File: src/rtl/output_frame_sequencer_pkg.sv
// Shared types and constants for the output frame sequencer and its sample FIFO.
package output_frame_sequencer_pkg;

  localparam int unsigned CHUNKS    = 6;
  localparam int unsigned LANE_W    = 2;
  localparam int unsigned SAMPLE_W  = 12;
  localparam int unsigned LATCH_OFS = 7;

  typedef enum logic [2:0] {StIdle, StPrime, StLoad, StLatch, StShowX, StShowY} state_e;

  typedef struct packed {
    logic                is;
    logic [SAMPLE_W-1:0] x;
    logic [SAMPLE_W-1:0] y;
  } sample_t;

endpackage

File: src/rtl/output_frame_sequencer_if.sv
// Sample stream from the NCO core into the output frame sequencer.
interface output_frame_sequencer_if;
  import output_frame_sequencer_pkg::*;

  logic                s_valid;
  logic                s_ready;
  logic [SAMPLE_W-1:0] s_x;
  logic [SAMPLE_W-1:0] s_y;
  logic                s_is;

  modport master (output s_valid, s_x, s_y, s_is, input s_ready);
  modport slave  (input s_valid, s_x, s_y, s_is, output s_ready);

endinterface

File: src/rtl/output_frame_sequencer_sample_fifo.sv
// Synchronous sample FIFO; ready is registered and equals !full, so a full FIFO never
// accepts a push even when a pop happens in the same cycle.
module output_frame_sequencer_sample_fifo
  import output_frame_sequencer_pkg::*;
#(
  parameter int unsigned DEPTH = 4
) (
  input  logic    clk,
  input  logic    rst_n,
  input  logic    push,
  input  logic    pop,
  input  sample_t wdata,
  output sample_t rdata,
  output logic    empty,
  output logic    ready
);

  localparam int unsigned AW      = (DEPTH > 1) ? $clog2(DEPTH) : 1;
  localparam logic [AW:0] FullCnt = (AW + 1)'(DEPTH);

  sample_t       mem_q [DEPTH];
  logic [AW-1:0] wptr_q, rptr_q;
  logic [AW:0]   cnt_q, cnt_d;
  logic          push_ok, pop_ok;

  assign push_ok = push && ready;
  assign pop_ok  = pop && !empty;
  assign empty   = (cnt_q == '0);
  assign rdata   = mem_q[rptr_q];

  always_comb begin
    cnt_d = cnt_q;
    if (push_ok && !pop_ok) begin
      cnt_d = cnt_q + 1'b1;
    end else if (!push_ok && pop_ok) begin
      cnt_d = cnt_q - 1'b1;
    end
  end

  always_ff @(posedge clk) begin
    if (push_ok) begin
      mem_q[wptr_q] <= wdata;
    end
  end

  always_ff @(posedge clk) begin
    if (!rst_n) begin
      wptr_q <= '0;
      rptr_q <= '0;
      cnt_q  <= '0;
      ready  <= 1'b0;
    end else begin
      if (push_ok) wptr_q <= wptr_q + 1'b1;
      if (pop_ok)  rptr_q <= rptr_q + 1'b1;
      cnt_q <= cnt_d;
      ready <= (cnt_d != FullCnt);
    end
  end

endmodule

File: src/rtl/output_frame_sequencer.sv
// Serializes buffered X/Y samples onto the 2-bit terminal lanes, inserting priming frames
// whenever the terminal's latched IS must change, then time-shares Dout between X and Y.
module output_frame_sequencer
  import output_frame_sequencer_pkg::*;
#(
  parameter int unsigned DEPTH = 4,
  parameter int unsigned HOLD  = 4
) (
  input  logic                     clk,
  input  logic                     rst_n,
  output_frame_sequencer_if.slave  s,
  input  logic                     cfg_sign,
  output logic [LANE_W-1:0]        xin,
  output logic [LANE_W-1:0]        yin,
  output logic                     rdy,
  input  logic                     vld,
  output logic                     is_out,
  output logic                     sel_xy,
  output logic                     sel_sign,
  output logic                     disp_valid,
  output logic                     err
);

  localparam int unsigned CntMax      = (HOLD > LATCH_OFS) ? HOLD : LATCH_OFS;
  localparam int unsigned CntW        = $clog2(CntMax + 1);
  localparam logic [3:0]  BlankCycles = 4'd9;

  state_e              st_q, st_d, start_st;
  logic [CntW-1:0]     cnt_q, cnt_d;
  logic [SAMPLE_W-1:0] xsh_q, xsh_d, ysh_q, ysh_d;
  logic                frame_is_q, frame_is_d, prime_q, prime_d;
  logic                trk_v_q, trk_v_d, trk_q, trk_d;
  logic [3:0]          blank_q, blank_d;
  logic [LANE_W-1:0]   xin_d, yin_d;
  logic                rdy_d, is_out_d, sel_xy_d, sel_sign_d, disp_valid_d, err_d;
  logic                empty, pop, head_prime;
  sample_t             head, wdata;

  assign wdata = '{is: s.s_is, x: s.s_x, y: s.s_y};

  output_frame_sequencer_sample_fifo #(
    .DEPTH (DEPTH)
  ) u_fifo (
    .clk   (clk),
    .rst_n (rst_n),
    .push  (s.s_valid),
    .pop   (pop),
    .wdata (wdata),
    .rdata (head),
    .empty (empty),
    .ready (s.s_ready)
  );

  // The terminal applies the IS latched one frame earlier, so an unknown or differing
  // latched value needs a priming frame first.
  assign head_prime = !trk_v_q || (trk_q != head.is);
  assign start_st   = head_prime ? StPrime : StLoad;

  always_comb begin
    st_d       = st_q;
    cnt_d      = cnt_q + 1'b1;
    xsh_d      = xsh_q;
    ysh_d      = ysh_q;
    frame_is_d = frame_is_q;
    prime_d    = prime_q;
    trk_v_d    = trk_v_q;
    trk_d      = trk_q;
    xin_d      = '0;
    yin_d      = '0;
    is_out_d   = is_out;
    pop        = 1'b0;

    unique case (st_q)
      StIdle: begin
        cnt_d = '0;
        if (!empty) st_d = start_st;
      end
      StPrime, StLoad: begin
        if (cnt_q == '0) frame_is_d = head.is;
        if (st_q == StLoad) begin
          if (cnt_q == '0) begin
            pop   = 1'b1;
            xin_d = head.x[LANE_W-1:0];
            yin_d = head.y[LANE_W-1:0];
            xsh_d = head.x >> LANE_W;
            ysh_d = head.y >> LANE_W;
          end else if (cnt_q < CntW'(CHUNKS)) begin
            xin_d = xsh_q[LANE_W-1:0];
            yin_d = ysh_q[LANE_W-1:0];
            xsh_d = xsh_q >> LANE_W;
            ysh_d = ysh_q >> LANE_W;
          end
        end
        if (cnt_q == CntW'(LATCH_OFS - 1)) begin
          st_d     = StLatch;
          cnt_d    = '0;
          is_out_d = frame_is_q;
        end
      end
      StLatch: begin
        cnt_d   = '0;
        trk_v_d = 1'b1;
        trk_d   = frame_is_q;
        st_d    = prime_q ? StLoad : StShowX;
      end
      StShowX: begin
        if (cnt_q == CntW'(HOLD - 1)) begin
          st_d  = StShowY;
          cnt_d = '0;
        end
      end
      StShowY: begin
        if (cnt_q == CntW'(HOLD - 1)) begin
          cnt_d = '0;
          st_d  = empty ? StIdle : start_st;
        end
      end
      default: begin
        st_d  = StIdle;
        cnt_d = '0;
      end
    endcase

    rdy_d = ((st_d == StPrime) || (st_d == StLoad)) && (st_d != st_q);
    if (rdy_d) prime_d = (st_d == StPrime);
    sel_sign_d   = rdy_d ? cfg_sign : sel_sign;
    sel_xy_d     = (st_d != StShowY);
    disp_valid_d = (st_d == StShowX) || (st_d == StShowY);

    // Vld is expected exactly in LATCH once the post-reset blanking window has expired.
    err_d   = err || ((blank_q == '0) && ((st_q == StLatch) != vld));
    blank_d = (blank_q == '0) ? '0 : blank_q - 1'b1;
  end

  always_ff @(posedge clk) begin
    if (!rst_n) begin
      st_q       <= StIdle;
      cnt_q      <= '0;
      xsh_q      <= '0;
      ysh_q      <= '0;
      frame_is_q <= 1'b0;
      prime_q    <= 1'b0;
      trk_v_q    <= 1'b0;
      trk_q      <= 1'b0;
      blank_q    <= BlankCycles;
      xin        <= '0;
      yin        <= '0;
      rdy        <= 1'b0;
      is_out     <= 1'b0;
      sel_xy     <= 1'b1;
      sel_sign   <= 1'b0;
      disp_valid <= 1'b0;
      err        <= 1'b0;
    end else begin
      st_q       <= st_d;
      cnt_q      <= cnt_d;
      xsh_q      <= xsh_d;
      ysh_q      <= ysh_d;
      frame_is_q <= frame_is_d;
      prime_q    <= prime_d;
      trk_v_q    <= trk_v_d;
      trk_q      <= trk_d;
      blank_q    <= blank_d;
      xin        <= xin_d;
      yin        <= yin_d;
      rdy        <= rdy_d;
      is_out     <= is_out_d;
      sel_xy     <= sel_xy_d;
      sel_sign   <= sel_sign_d;
      disp_valid <= disp_valid_d;
      err        <= err_d;
    end
  end

endmodule

File: src/flat_wrapper.sv
// flat-port wrapper written by rule: the top's interface ports become plain ports
module output_frame_sequencer_flat import output_frame_sequencer_pkg::*;
#(
  parameter int unsigned DEPTH = 4,
  parameter int unsigned HOLD  = 4
)
  (clk, rst_n, cfg_sign, xin, yin, rdy, vld, is_out, sel_xy, sel_sign, disp_valid, err, s_s_valid, s_s_x, s_s_y, s_s_is, s_s_ready);
  output_frame_sequencer_if s_i ();
  input  logic clk;
  input  logic rst_n;
  input  logic cfg_sign;
  output logic [LANE_W-1:0] xin;
  output logic [LANE_W-1:0] yin;
  output logic rdy;
  input  logic vld;
  output logic is_out;
  output logic sel_xy;
  output logic sel_sign;
  output logic disp_valid;
  output logic err;
  input wire logic [$bits(s_i.s_valid)-1:0] s_s_valid;
  input wire logic [$bits(s_i.s_x)-1:0] s_s_x;
  input wire logic [$bits(s_i.s_y)-1:0] s_s_y;
  input wire logic [$bits(s_i.s_is)-1:0] s_s_is;
  output wire logic [$bits(s_i.s_ready)-1:0] s_s_ready;
  assign s_i.s_valid = s_s_valid;
  assign s_i.s_x = s_s_x;
  assign s_i.s_y = s_s_y;
  assign s_i.s_is = s_s_is;
  assign s_s_ready = s_i.s_ready;
  output_frame_sequencer #(.DEPTH(DEPTH), .HOLD(HOLD)) u_core (.clk(clk), .rst_n(rst_n), .s(s_i), .cfg_sign(cfg_sign), .xin(xin), .yin(yin), .rdy(rdy), .vld(vld), .is_out(is_out), .sel_xy(sel_xy), .sel_sign(sel_sign), .disp_valid(disp_valid), .err(err));
endmodule
File: config.mk
export PLATFORM = ihp-sg13g2
export DESIGN_NAME = output_frame_sequencer_flat
export DESIGN_NICKNAME = d
export VERILOG_FILES = /design/src/rtl/output_frame_sequencer_pkg.sv /design/src/rtl/output_frame_sequencer_if.sv /design/src/rtl/output_frame_sequencer_sample_fifo.sv /design/src/rtl/output_frame_sequencer.sv /design/src/flat_wrapper.sv
export SDC_FILE = /design/constraint.sdc
export NUM_CORES = 1
export LEC_CHECK = 0
export ABC_CLOCK_PERIOD_IN_PS = 2220
export BUFFER_PORTS_ARGS = -buffer_cell sg13g2_buf_2
export CAP_MARGIN = 40
export CORE_AREA = 20 20 212 215
export CTS_BUF_LIST = sg13g2_buf_8
export CTS_CLUSTER_DIAMETER = 40
export DETAILED_ROUTE_END_ITERATION = 7
export DIE_AREA = 0 0 232 235
export PLACE_DENSITY = 0.51
export SLEW_MARGIN = 20
export SYNTH_ARGS = -nofsm -noshare
export SYNTH_HDL_FRONTEND = slang
export SYNTH_SLANG_ARGS = --single-unit
File: constraint.sdc
create_clock -name clk -period 2.22 [get_ports clk]
set_input_delay 0.111 -clock clk [delete_from_list [all_inputs] [get_ports clk]]
set_output_delay 0.111 -clock clk [all_outputs]
set_load 0.05 [all_outputs]
Word-level counts from Yosys, hierarchy flattened. Memory sizes are Yosys's and may differ from the RTL's. A register that Yosys moved wholly into a read port is not among the register bits. Index checks and enable logic that the tools add are counted.

Magnitude comparators: 1. Eq/ne operators: 16. Add/sub/neg operators: 6. Muxes and demuxes: 29. Reductions and logical operators: 26. Bitwise logic cells: 1.

Operators by type and width (count): 12-bit two-way mux (4); 3-bit two-way mux (10); 3-bit equality test (second input constant) (5); 3-bit case mux with 5 select lines (1); 2-bit two-way mux (7); 3-bit by 2-bit equality test with 1-bit output (second input constant) (4); 3-bit logical NOT (3); 3-bit by 1-bit adder with 3-bit output (second input constant) (2); 3-bit by 1-bit equality test with 1-bit output (second input constant) (2); 1-bit logical AND (6); 3-bit inequality test (second input constant) (2); 3-bit case mux with 2 select lines (1); 3-bit AND reduction (2); 2-bit OR reduction (3); 1-bit two-way mux (5); 2-bit by 1-bit adder with 2-bit output (second input constant) (2); 1-bit logical NOT (4); 4-bit logical NOT (1); 1-bit logical OR (4); 4-bit two-way mux (1); 2-bit AND reduction (2); 4-bit by 1-bit subtractor with 4-bit output (second input constant) (1); 3-bit < comparator (second input constant) (1); 3-bit inequality test (1); 4 further kinds (5).

Memories kept: 1. Word-level logic and storage cells: 102. Flip-flop bits (word level): 56. RAM bits: 100.

Memory list: u_core.u_fifo.mem_q (words 4, width 25, read ports 1, clocked after memory_dff 1, wr ports 1, line output_frame_sequencer_sample_fifo.sv:21) `sample_t mem_q [DEPTH];`.

Longest topological paths before layout. Gate-level depths: netlist of run 1.

Depth after elaboration: 9. Depth in mapped cells: 8. Mapped depth without buffers: 6.

By module. A second synthesis of run 1 with hierarchy kept.

Cell total of the unflattened synthesis: 573. Area total of the unflattened synthesis: 13246.9 µm².

Modules (own cells, without submodules): output_frame_sequencer_sample_fifo (cells each 300, seq. area each 5388.8 µm², times used 1, area each 9030.3 µm²); output_frame_sequencer (cells each 273, seq. area each 2106.5 µm², times used 1, area each 4216.6 µm²).

Worst setup path before layout of run 1. OpenSTA, ideal clock, no wires.

Path type: flip-flop to flip-flop. Start point: register u_core.u_fifo.ready. End point: memory u_core.u_fifo.mem_q[2][24] (netlist name). Data arrival time: 1.243 ns. Slack: 0.855 ns. Setup time: 0.122 ns. Stages on the path, launching flop included: 7. Clock period less this slack: 1.365 ns. Data required time: 2.098 ns. Cells stage by stage: dfrbpq_1 nand2_1 buf_1 nor3_1 buf_1 buf_1 mux2_1.

Cells in the longest elaborated chain, start to end: 3.

RTL lines: from (decl) (line output_frame_sequencer_sample_fifo.sv:15) `output logic ready`; from (signal assigned) (line output_frame_sequencer_sample_fifo.sv:56) `ready <= (cnt_d != FullCnt);`; 1-bit logical AND (line output_frame_sequencer_sample_fifo.sv:26) `assign push_ok = push && ready;`; 1-bit two-way mux (line output_frame_sequencer_sample_fifo.sv:41) `if (push_ok) begin`; 1-bit two-way mux (implied by the code) (line output_frame_sequencer_sample_fifo.sv:42) `mem_q[wptr_q] <= wdata;`; to (decl) (line output_frame_sequencer_sample_fifo.sv:21).

No other way between the ends.

Final worst setup path of run 1.
Start point: register u_core.u_fifo.ready. End point: memory u_core.u_fifo.mem_q[2][1] (netlist name).

Same word-level chain as after synthesis.

==> impl_results.md, run 1 <==
- Worst Setup Start Kind: register
- Antenna violations before repair: 0
- Final Wtd Congestion: between 0.4 and 0.5
- Kind of critical path: reg2reg
- Crit-path cells: nand2_1, nor3_1, buf_1, mux2_1
- Bufs on Longest Clock Path: 3
- Failing checks: max-fanout violations
- Pwr Density: 473 mW/mm2
- Final WL: about 22,000 um
- Synthesized area per cell: about 23 um2
- IO Port Bufs: 40
- Yosys warning total: 1
- Dpl cells: 754
- Remaining antenna violation count: 0
- Drt drc: 0
- Post-route Metal2 wirelength: approximately 12,000 um
- Worst-Margin Slew: roughly 670 ps
- Leak: 1360 nW
- Tot Pwr: about 7.5 mW
- Crit. End Element: register
- Tap cells: 0
- Initial Util: 36.0%
- WHS: approximately 24 ps
- Hold Path Class: in2reg
- Final setup fails: 0
- Pin count of the biggest net entering global routing: 17
- Vias: 4,622
- Ant. Diodes: 0
- Cts bufs inserted: 49
- Register area share after synthesis: between 50% and 60%
- Crit-path max cell delay: 540 ps
- Syn-to-layout area delta: 22.1%
- Layout net count: 853
- Worst Path Max Fanout: 7
- Setup TNS: 0 ps
- Crit path max-delay family: simple AND/OR/NAND/NOR gates
- Synth unique cells: 35
- Worst EP arrival: 1750 ps
- DP HPWL: 16,500 um
- DR pass1 iterations: 4
- Core region area: 0.0362 mm2
- Outcome: complete, but fails checks
- Number of fill cells in the layout: 2,109
- Clock root buffer: buf_8
- H-tree levels: 5
- Slew headroom: 73.1%
- Top Metal Used: Metal4
- CTS sink cnt: 153
- Wirelength per Cell: 27.0 um
- Slowest CP cell: nor3_1
- Share of layout cells above drive strength 1: 12.2%
- VDD IR max: ~0.005 V
- Worst-path clk slew: 30 ps
- Overflow after GRT: 0
- RSZ-0062 raised after global routing: no
- Die area: 0.0545 mm2
- Pins over their fanout limit: 1
- Die width: 232 um
- First-pass GRT wire length: 35,200 um
- Worst EP required: ~2400 ps
- Post-synthesis sequential element count: 153
- Boundary pin count: 41
- Skew final: between 10 and 15 ps
- WL Metal3: 10,200 um
- All-layer global routing usage: 5.65%
- Final Util: 44.0%
- Cells after synthesis: between 500 and 600
- Fmax: 0.638 GHz
- Hold Vio Cnt, Final: 0
- Vias per Instance: 5.58
- WL Metal4: 291 um
- Max Cap Violations: 0
- Min cycle time layout: around 1600 ps
- Commonest cells after routing, fill and taps aside: dfrbpq_1 (153), tiehi (153), mux2_1 (122), nand2_1 (52), buf_8 (49)
- Final std cells w/o fill: about 830
- Netlist Area Pre-Place: ~0.013 mm2
- Final Cycle Share: a little over two thirds
- Vias in the first global route: roughly 5,100
- Slew Viols, Final: 0
- Die height: 235 um
- Crit path buf inv count: 1
- CTS tree: done
- Worst-Skew Late Latency: 310 ps
- Row cnt: 50
- Initial DRC count: 130
-- cell type report --
type | instances | area (um2) | share of cell area [%]
Clock inverter | 7 | 38.1 | 0.239
Sequential cell | 153 | 7500 | 47.1
Timing Repair Buffer | 100 | 992 | 6.24
Clock buffer | 49 | 1160 | 7.26
Multi-Input combinational cell | 354 | 5050 | 31.8
Inverter | 12 | 65.3 | 0.410
Tie cell | 153 | 1110 | 6.98
-- metrics by stage --
| stage | area, um2 | setup slack (ps) |
|---|---|---|
| 2_1_floorplan | 14100 | 855 |
| 3_3_place_gp | 14400 | 614 |
| 3_5_place_dp | 14400 | 624 |
| 4_1_cts | 15800 | 616 |
| 5_1_grt | 15900 | 491 |
| 6_report | 15900 | 653 |
-- layer usage --
metal / GRT usage [%] / vias to the layer above
Metal2: 13.5 / 2066
Metal5: 0 / -
Metal3: 9.48 / 40
Metal1: - / 2516
Metal4: 0.0484 / 0
-- final timing paths --
check,start,slack (ps),cells after the start,endpoint
worst max-delay path,u_core.u_fifo.ready,650,4,u_core.u_fifo.mem_q[2][1]
worst min-delay path,s_s_x[4],20,2,u_core.u_fifo.mem_q[1][16]
worst max register to register,u_core.u_fifo.ready,650,4,u_core.u_fifo.mem_q[2][1]
worst min register to register,u_core.err,280,2,u_core.err
-- sequential cells by signal, summed over array words and instances (netlist names), 2 cells and up, named ones only --
signal / cells
u_core.blank_q: 4
u_core.u_fifo.rptr_q: 2
u_core.u_fifo.wptr_q: 2
u_core.st_q: 3
u_core.xin: 2
u_core.u_fifo.cnt_q: 3
u_core.ysh_q: 10
u_core.xsh_q: 10
u_core.cnt_q: 3
u_core.yin: 2
u_core.u_fifo.mem_q: 100
-- synthesized netlist by cell type, drive strengths merged --
library cell / n / area share [%]
a21o: 3 / 0.29
a21oi: 34 / 2.4
a221oi: 3 / 0.33
a22oi: 7 / 0.58
and2: 8 / 0.56
and3: 3 / 0.29
and4: 1 / 0.11
buf: 41 / 3.1
dfrbpq: 153 / 58
inv: 12 / 0.50
mux2: 122 / 17
mux4: 24 / 7.0
nand2: 52 / 2.9
nand2b: 5 / 0.35
nand3: 7 / 0.49
nand3b: 4 / 0.39
nand4: 2 / 0.17
nor2: 26 / 1.4
nor2b: 4 / 0.28
nor3: 13 / 1.0
nor4: 2 / 0.25
o21ai: 15 / 1.0
or2: 4 / 0.28
or3: 2 / 0.19
or4: 1 / 0.11
tiehi: 1 / 0.056
xnor2: 8 / 0.89
xor2: 4 / 0.45
-- kinds of logic after synthesis --
| group | synth area share (%) |
|---|---|
| DFF | 57.5 |
| AOI/OAI and AO/OA | 4.62 |
| buffers and inverters | 3.62 |
| other | 0.0557 |
| xor gates and xnor gates | 1.34 |
| and+or+nand+nor | 8.83 |
| muxes | 24.0 |
-- what timing repair did --
action                                  in CTS  in global routing
setup buffers                                0                  0
endpoints found under the hold margin       23                 14
resized for setup                            0                  0
hold buffers                                13                  5
endpoints found under the setup margin       0                  0
-- where the power goes --
| group | internal [mW] | switching, mW |
|---|---|---|
| Combinational | 0.388 | 0.228 |
| Sequential | 4.29 | 0.153 |
| Clock | 1.62 | 0.852 |
(Power assumes the default switching activity.)
==> inputs of run 2 (changes only) <==
--- a/config.mk
+++ b/config.mk
@@ -5,14 +5,15 @@
 export SDC_FILE = /design/constraint.sdc
 export NUM_CORES = 1
 export LEC_CHECK = 0
-export ABC_CLOCK_PERIOD_IN_PS = 2220
+export ABC_AREA = 1
+export ABC_CLOCK_PERIOD_IN_PS = 1610
 export BUFFER_PORTS_ARGS = -buffer_cell sg13g2_buf_2
 export CAP_MARGIN = 40
-export CORE_AREA = 20 20 212 215
+export CORE_AREA = 20 20 213 216
 export CTS_BUF_LIST = sg13g2_buf_8
 export CTS_CLUSTER_DIAMETER = 40
 export DETAILED_ROUTE_END_ITERATION = 7
-export DIE_AREA = 0 0 232 235
+export DIE_AREA = 0 0 233 236
 export PLACE_DENSITY = 0.51
 export SLEW_MARGIN = 20
 export SYNTH_ARGS = -nofsm -noshare
==> constraint.sdc (replaced) <==
create_clock -name clk -period 1.61 [get_ports clk]
set_input_delay 0.0805 -clock clk [delete_from_list [all_inputs] [get_ports clk]]
set_output_delay 0.0805 -clock clk [all_outputs]
set_load 0.05 [all_outputs]
==> run 2 against run 1 <==
  * The flow still finishes with violations (max-fanout violations)
  * Routed wire length is 4.4% higher
  * Total power increased by 36%
  * Register-to-register slack worse by 490 ps
  * Cell area up 2.9%
  * Sequential cell count is the same
  * Worst hold slack gained 5.5 ps
  * Clock skew down 8.1 ps
  * Critical path type unchanged
==> impl_results.md, run 2 <==
- Final setup fails: 0 (unchanged)
- Cts bufs inserted: 49 (unchanged)
- Simple-gate share of the synthesized area: 14.9% (+6.1 points)
- Vias in the first global route: 6,232 (+21%)
- Failing checks: max-fanout violations
- WL Metal3: 11,500 um (+13%)
- Antenna violations before repair: 0 (unchanged)
- Synth top cells by count: dfrbpq_1 (153), a21oi_1 (135), o21ai_1 (134)
- Max Cap Violations: 0 (unchanged)
- Layout net count: 1,167 (+37%)
- Worst-Skew Late Latency: 310 ps (about the same)
- Pins over their fanout limit: 1 (unchanged)
- Final WL: 23,300 um (+4.4%)
- First-pass GRT wire length: 37,300 um (+6.2%)
- Outcome: complete, but fails checks
- Row cnt: 51 (+2.0%)
- Final Wtd Congestion: 0.480 (-2.6%)
- Vias: 5,900 (+28%)
- Commonest cells after routing, fill and taps aside: dfrbpq_1 (153), tiehi (153), a21oi_1 (135), o21ai_1 (134), nand2_1 (125)
- Pwr Density: 625 mW/mm2 (+32%)
- Most frequent CP cell: buf_1
- Worst-path clk slew: 30 ps (about the same)
- Worst Setup Start Kind: register
- Final Cycle Share: 89.9% (+19 points)
- Skew final: 6.90 ps (-8.08 ps)
- Max FFs per register: 100 (unchanged)
- Die area: 0.0550 mm2 (+0.86%)
- Largest family of logic cells by synthesized area: compound AO/OA/AOI/OAI gates
- Drt drc: 0 (unchanged)
- Initial DRC count: 146 (+12%)
- Clock root buffer: buf_8
- H-tree levels: 5 (unchanged)
- WL Metal4: 233 um (-20%)
- Crit-path cells: buf_1, buf_1, buf_1, buf_1, a21oi_1, o21ai_1, nand2_1, a21oi_1
- Crit-path max cell delay: 330 ps (-210 ps)
- XOR/XNOR share of the synthesized area: 0.331% (-1.0 points)
- Setup Fix Bufs, Post-CTS: 0 (unchanged)
- Regs by FF count: u_core.u_fifo.mem_q: 100 flops, u_core.xsh_q: 10 flops, u_core.ysh_q: 10 flops
- Final Util: 44.1% (+0.15 points)
- Worst Path Max Fanout: 8 (+1)
- Post-route Metal2 wirelength: 11,600 um (-2.4%)
- Fmax: 0.691 GHz (+8.2%)
- Setup crit end: u_core.xsh_q[0]
- R2R Setup Slk: 160 ps (-490 ps)
- Top FF cell, synth: dfrbpq_1
- Setup TNS: 0 ps (unchanged)
- Register area share after synthesis: 56.9% (-0.60 points)
- Ant. Diodes: 0 (unchanged)
- DR pass1 iterations: 4 (unchanged)
- CTS tree: done
- Synthesized area per cell: 15.7 um2 (-32%)
- RSZ-0062 raised after global routing: no
- Vias per Instance: 5.17 (-7.4%)
- Synth unique cells: 29 (-17%)
- Dominant cell type by area after synthesis: dfrbpq_1
- Tap cells: 0 (unchanged)
- Die width: 233 um (+0.43%)
- CTS sink cnt: 153 (unchanged)
- Post-synthesis mux area share: 0.689% (-23 points)
- IO Port Bufs: 40 (unchanged)
- Worst EP required: 1790 ps (-620 ps)
- Remaining antenna violation count: 0 (unchanged)
- Top reg by flops: u_core.u_fifo.mem_q
- Slowest CP cell: dfrbpq_1
- Crit. End Element: register
- Synth top area share: 56.9% (-0.60 points)
- R2r endpoint: u_core.xsh_q[0]
- DP Worst Slack: 171 ps (-452 ps)
- All-layer global routing usage: 5.83% (+0.19 points)
- Die height: 236 um (+0.43%)
- Worst EP arrival: 1630 ps (-120 ps)
- Hold Vio Cnt, Final: 0 (unchanged)
- Overflow after GRT: 0 (unchanged)
- Hold Path Class: in2reg
- Boundary pin count: 41 (unchanged)
- Syn-to-layout area delta: 24.3%
- Multi-input logic area: 0.00459 mm2 (-9.1%)
- Compound-Gate Fraction of Synth Area: 19.0% (+14 points)
- Netlist Area Pre-Place: 0.0132 mm2 (+1.0%)
- Initial Util: 35.5% (-0.52 points)
- Number of fill cells in the layout: 2,300 (+9.1%)
- Min cycle time layout: 1450 ps (-119 ps)
- Top cells by area, synth: dfrbpq_1 (57%), a21oi_1 (9.3%), o21ai_1 (9.2%)
- Post-synthesis sequential element count: 153 (unchanged)
- Count leader, synth: dfrbpq_1
- Kind of critical path: reg2reg
- Yosys warning total: 1 (unchanged)
- Wirelength per Cell: 20.4 um (-24%)
- Share of layout cells above drive strength 1: 9.98% (-2.2 points)
- Reg2Reg Depth: 8 (+4)
- PnR worst setup slack: 162 ps (-491 ps)
- DP HPWL: 17,600 um (+6.6%)
- Reg area: 0.00750 mm2 (unchanged)
- VDD IR max: 0.00789 V (+55%)
- Pin count of the biggest net entering global routing: 17 (unchanged)
- Slew Viols, Final: 0 (unchanged)
- Core region area: 0.0371 mm2 (+2.5%)
- Worst-Margin Slew: 253 ps (-420 ps)
- Slew headroom: 89.9% (+17 points)
- Bufs on Longest Clock Path: 3 (unchanged)
- Leak: 1370 nW (+0.40%)
- Cells after synthesis: 838 (+49%)
run 2: changes by cell type after synthesis, sizes merged, moves of 24 or more:
cell / before / now
a21oi: 34 / 135
nor2: 26 / 73
mux2: 122 / 5
o21ai: 15 / 134
nand2: 52 / 133
mux4: 24 / 0
inv: 12 / 99
run 2: how the worst min path moves through the flow:
stage / from / endpoint / slack, ps / cells past startpoint
floorplan: s_s_y[0] / u_core.u_fifo.mem_q[2][0] / 180 / 2
global placement: s_s_x[3] / u_core.u_fifo.mem_q[2][15] / 250 / 3
detailed placement: s_s_y[7] / u_core.u_fifo.mem_q[2][7] / 260 / 3
CTS: vld / u_core.err / 10 / 4
global route: s_s_is / u_core.u_fifo.mem_q[3][24] / 10 / 3
finish: vld / u_core.err / 30 / 4
run 2: cells by family (layout without fill, tap and decap cells):
family | count (synthesis) | in the layout
DFF | 153 | 153
and+or+nand+nor | 250 | 250
muxes | 5 | 5
other | 1 | 153
AOI/OAI and AO/OA | 274 | 274
buffers and inverters | 152 | 304
xor gates and xnor gates | 3 | 3
run 2: layout make-up:
cell class	count	share of cell area (%)
flip-flops and latches	153	45.8
multi-input cells	532	28.1
repair buffers	149	8.50
clock buffers	49	7.06
tie cells	153	6.78
inverters	99	3.56
clock inverters	7	0.233
run 2: metrics by stage:
| step | std cells | power, mW | area [um2] | hold slack, ps |
|---|---|---|---|---|
| after CTS | 1142 | 10.3 | 16400 | 13.0 |
| after floorplan | 990 | 6.57 | 14300 | 180 |
| after detailed placement | 1061 | 6.82 | 14800 | 256 |
| after global placement | 1061 | 6.81 | 14800 | 252 |
| after global routing | 1142 | 10.6 | 16400 | 10.7 |
| final | 1142 | 10.2 | 16400 | 29.8 |
run 2: repair_timing:
action                                 4_1_cts  5_1_grt
gates resized for setup                      0        0
endpoints found under the hold margin       81        0
hold buffers                                25        0
run 2: where the power goes:
group          internal [mW]  total [mW]  switching [mW]
sequential              5.83        5.98           0.152
clock                   2.24        3.42            1.18
combinational          0.337       0.824           0.487
run 2: per-layer routing:
layer | part of all wire (%) | vias to the layer above | global-route usage (%)
Metal1 | - | 3317 | -
Metal2 | 50 | 2541 | 13.0
Metal3 | 49 | 42 | 10.6
Metal4 | 1.0 | 0 | 0
Metal5 | 0 | - | 0
run 2: worst max-delay path, delay by kind of cell (launching register included):
family / cells / cell delay [ps]
buf+inv: 4 / 680
flops: 1 / 330
compound gates: 3 / 250
simple gates: 1 / 60
==> inputs of run 3 (changes only) <==
--- a/config.mk
+++ b/config.mk
@@ -6,7 +6,7 @@
 export NUM_CORES = 1
 export LEC_CHECK = 0
 export ABC_AREA = 1
-export ABC_CLOCK_PERIOD_IN_PS = 1610
+export ABC_CLOCK_PERIOD_IN_PS = 1800
 export BUFFER_PORTS_ARGS = -buffer_cell sg13g2_buf_2
 export CAP_MARGIN = 40
 export CORE_AREA = 20 20 213 216
==> constraint.sdc (replaced) <==
create_clock -name clk -period 1.8 [get_ports clk]
set_input_delay 0.09 -clock clk [delete_from_list [all_inputs] [get_ports clk]]
set_output_delay 0.09 -clock clk [all_outputs]
set_load 0.05 [all_outputs]
==> run 3 against run 2 <==
  * The flow still finishes with violations (max-fanout violations)
  * Die area unchanged
  * Global-route usage up 0.18 points
  * Critical path depth up 7
  * Critical path type unchanged
  * Largest cell class unchanged
==> impl_results.md, run 3 (synthesis gave the netlist of run 2 again) <==
- Outcome: complete, but fails checks
- Failing checks: max-fanout violations
- Drt drc: 0 (unchanged)
- Max Cap Violations: 0 (unchanged)
- Antenna violations before repair: 0 (unchanged)
- Tap cells: 0 (unchanged)
- Min cycle time layout: 1460 ps (+16.7 ps)
- Kind of critical path: reg2reg
- CTS tree: done
- Worst EP required: 1980 ps (+190 ps)
- Worst-path clk slew: 30 ps (about the same)
- DR pass1 iterations: 4 (unchanged)
- Leak: 1380 nW (+0.51%)
- R2r endpoint: u_core.sel_sign
- H-tree levels: 5 (unchanged)
- Final Cycle Share: 81.3% (-8.6 points)
- Worst Setup Start Kind: register
- Initial Util: 35.5% (unchanged)
- Pins over their fanout limit: 1 (unchanged)
- Remaining antenna violation count: 0 (unchanged)
- Worst EP arrival: 1650 ps (+20 ps)
- Commonest cells after routing, fill and taps aside: dfrbpq_1 (153), tiehi (153), a21oi_1 (135), o21ai_1 (134), nand2_1 (125)
- Reg2Reg Depth: 15 (+7)
- Multi-input logic area: 0.00459 mm2 (unchanged)
- Worst Path Max Fanout: 6 (-2)
- All-layer global routing usage: 6.01% (+0.18 points)
- Min-delay src: rst_n
- Hold Path Class: in2reg
- Share of layout cells above drive strength 1: 9.82% (-0.16 points)
- Hold path depth: 3 (-1)
- Vias in the first global route: 6,200 (-0.51%)
- Die area: 0.0550 mm2 (unchanged)
- Setup TNS: 0 ps (unchanged)
- Regs by FF count: u_core.u_fifo.mem_q: 100 flops, u_core.xsh_q: 10 flops, u_core.ysh_q: 10 flops
- Worst-Margin Slew: 266 ps (+12.6 ps)
- Dpl cells: 1,050 (-1.0%)
- Worst-Skew Late Latency: 310 ps (about the same)
- Cts bufs inserted: 49 (unchanged)
- Ant. Diodes: 0 (unchanged)
- Hold Vio Cnt, Final: 0 (unchanged)
- Fmax: 0.683 GHz (-1.1%)
- Post-CTS resize count: 0 (unchanged)
- WL Metal3: 11,200 um (-2.5%)
- Post-route Metal2 wirelength: 12,400 um (+7.4%)
- Number of fill cells in the layout: 2,299 (-0.043%)
- CTS sink cnt: 153 (unchanged)
- Wirelength per Cell: 21.2 um (+3.6%)
- Final setup fails: 0 (unchanged)
- Die height: 236 um (unchanged)
- Syn-to-layout area delta: 23.5%
- Vias per Instance: 5.17 (+0.14%)
- Clock root buffer: buf_8
- First-pass GRT wire length: 38,100 um (+2.1%)
- Layout net count: 1,155 (-1.0%)
- Row cnt: 51 (unchanged)
- WL Metal4: 253 um (+8.6%)
- R2R Setup Slk: 340 ps (+170 ps)
- Pwr Density: 562 mW/mm2 (-10%)
- Slew Viols, Final: 0 (unchanged)
- Max FFs per register: 100 (unchanged)
- Reg area: 0.00750 mm2 (unchanged)
- Pin count of the biggest net entering global routing: 17 (unchanged)
- Slew headroom: 89.4% (-0.50 points)
- Boundary pin count: 41 (unchanged)
- Initial DRC count: 182 (+25%)
- Die width: 233 um (unchanged)
- Overflow after GRT: 0 (unchanged)
- DP HPWL: 17,900 um (+1.6%)
- RSZ-0062 raised after global routing: no
- Top reg by flops: u_core.u_fifo.mem_q
- Hold Path Sink: u_core.trk_q
- Skew final: 4.42 ps (-2.49 ps)
- Bufs on Longest Clock Path: 3 (unchanged)
- Final std cells w/o fill: 1,130 (-1.1%)
- Core region area: 0.0371 mm2 (unchanged)
- Vias: 5,846 (-0.92%)
- Final Wtd Congestion: 0.478 (-0.35%)
- Final WL: 23,900 um (+2.5%)
- IO Port Bufs: 40 (unchanged)
- VDD IR max: 0.0157 V (+98%)
- Crit. End Element: register
run 3: cell types whose count changed in the layout (fill, tap and decap cells not counted), sizes merged:
cell,delta
buf,-11
dlygate4sd3,-1
run 3: stage by stage:
| stage | total power [mW] | cell area (um2) | util (%) | hold WS [ps] | setup slack (ps) |
|---|---|---|---|---|---|
| detailed placement | 6.10 | 14700 | 39.5 | 264 | 343 |
| global route | 9.52 | 16300 | 43.8 | 20.0 | 178 |
| floorplan | 5.87 | 14300 | - | 189 | 406 |
| global placement | 6.09 | 14700 | 39.5 | 263 | 358 |
| finish | 9.14 | 16300 | 43.8 | 26.7 | 336 |
| CTS | 9.22 | 16300 | 43.8 | 7.92 | 328 |
run 3: per-layer routing:
metal,part of all wire (%),vias up,GRT usage [%]
Metal4,1.1,2,0
Metal1,-,3273,-
Metal5,0.013,-,0
Metal3,47,50,10.2
Metal2,52,2521,14.3
run 3: worst max path at each step:
stage	startpoint	to	slack [ps]
after floorplan	u_core.st_q[2]	u_core.sel_sign	410
after global placement	u_core.st_q[1]	u_core.u_fifo.ready	360
after detailed placement	register	u_core.sel_sign	340
after CTS	register	u_core.sel_sign	330
after global routing	register	u_core.sel_sign	180
final	register	u_core.sel_sign	340
run 3: final cells by class:
class	instances	share of cell area, %
sequential	153	46.1
multi-input combinational	532	28.3
timing repair buffer	137	7.90
clock buffer	49	7.11
tie	153	6.83
inverter	99	3.58
clock inverter	7	0.234
run 3: worst max-delay path: stages (launching register included):
cell and delay [ps]:
dfrbpq_1 340, nand2_1 100, nand3_1 70, nand2_1 90
nand2_2 50, nand3_1 90, nand2_1 50, nand2_1 60
nand2_2 50, inv_2 40, nor2_2 60, nand3_1 120
nand2_2 70, nand2_2 60, nand2b_2 30, nor2b_1 80
run 3: where the power goes:
part | internal [mW] | switching, mW
combinational | 0.299 | 0.431
sequential | 5.21 | 0.142
clock | 2.00 | 1.05
total | 7.51 | 1.63
run 3: what timing repair did:
item	4_1_cts	5_1_grt
setup buffers	0	0
endpoints found under the hold margin	79	0
hold buffers	24	0
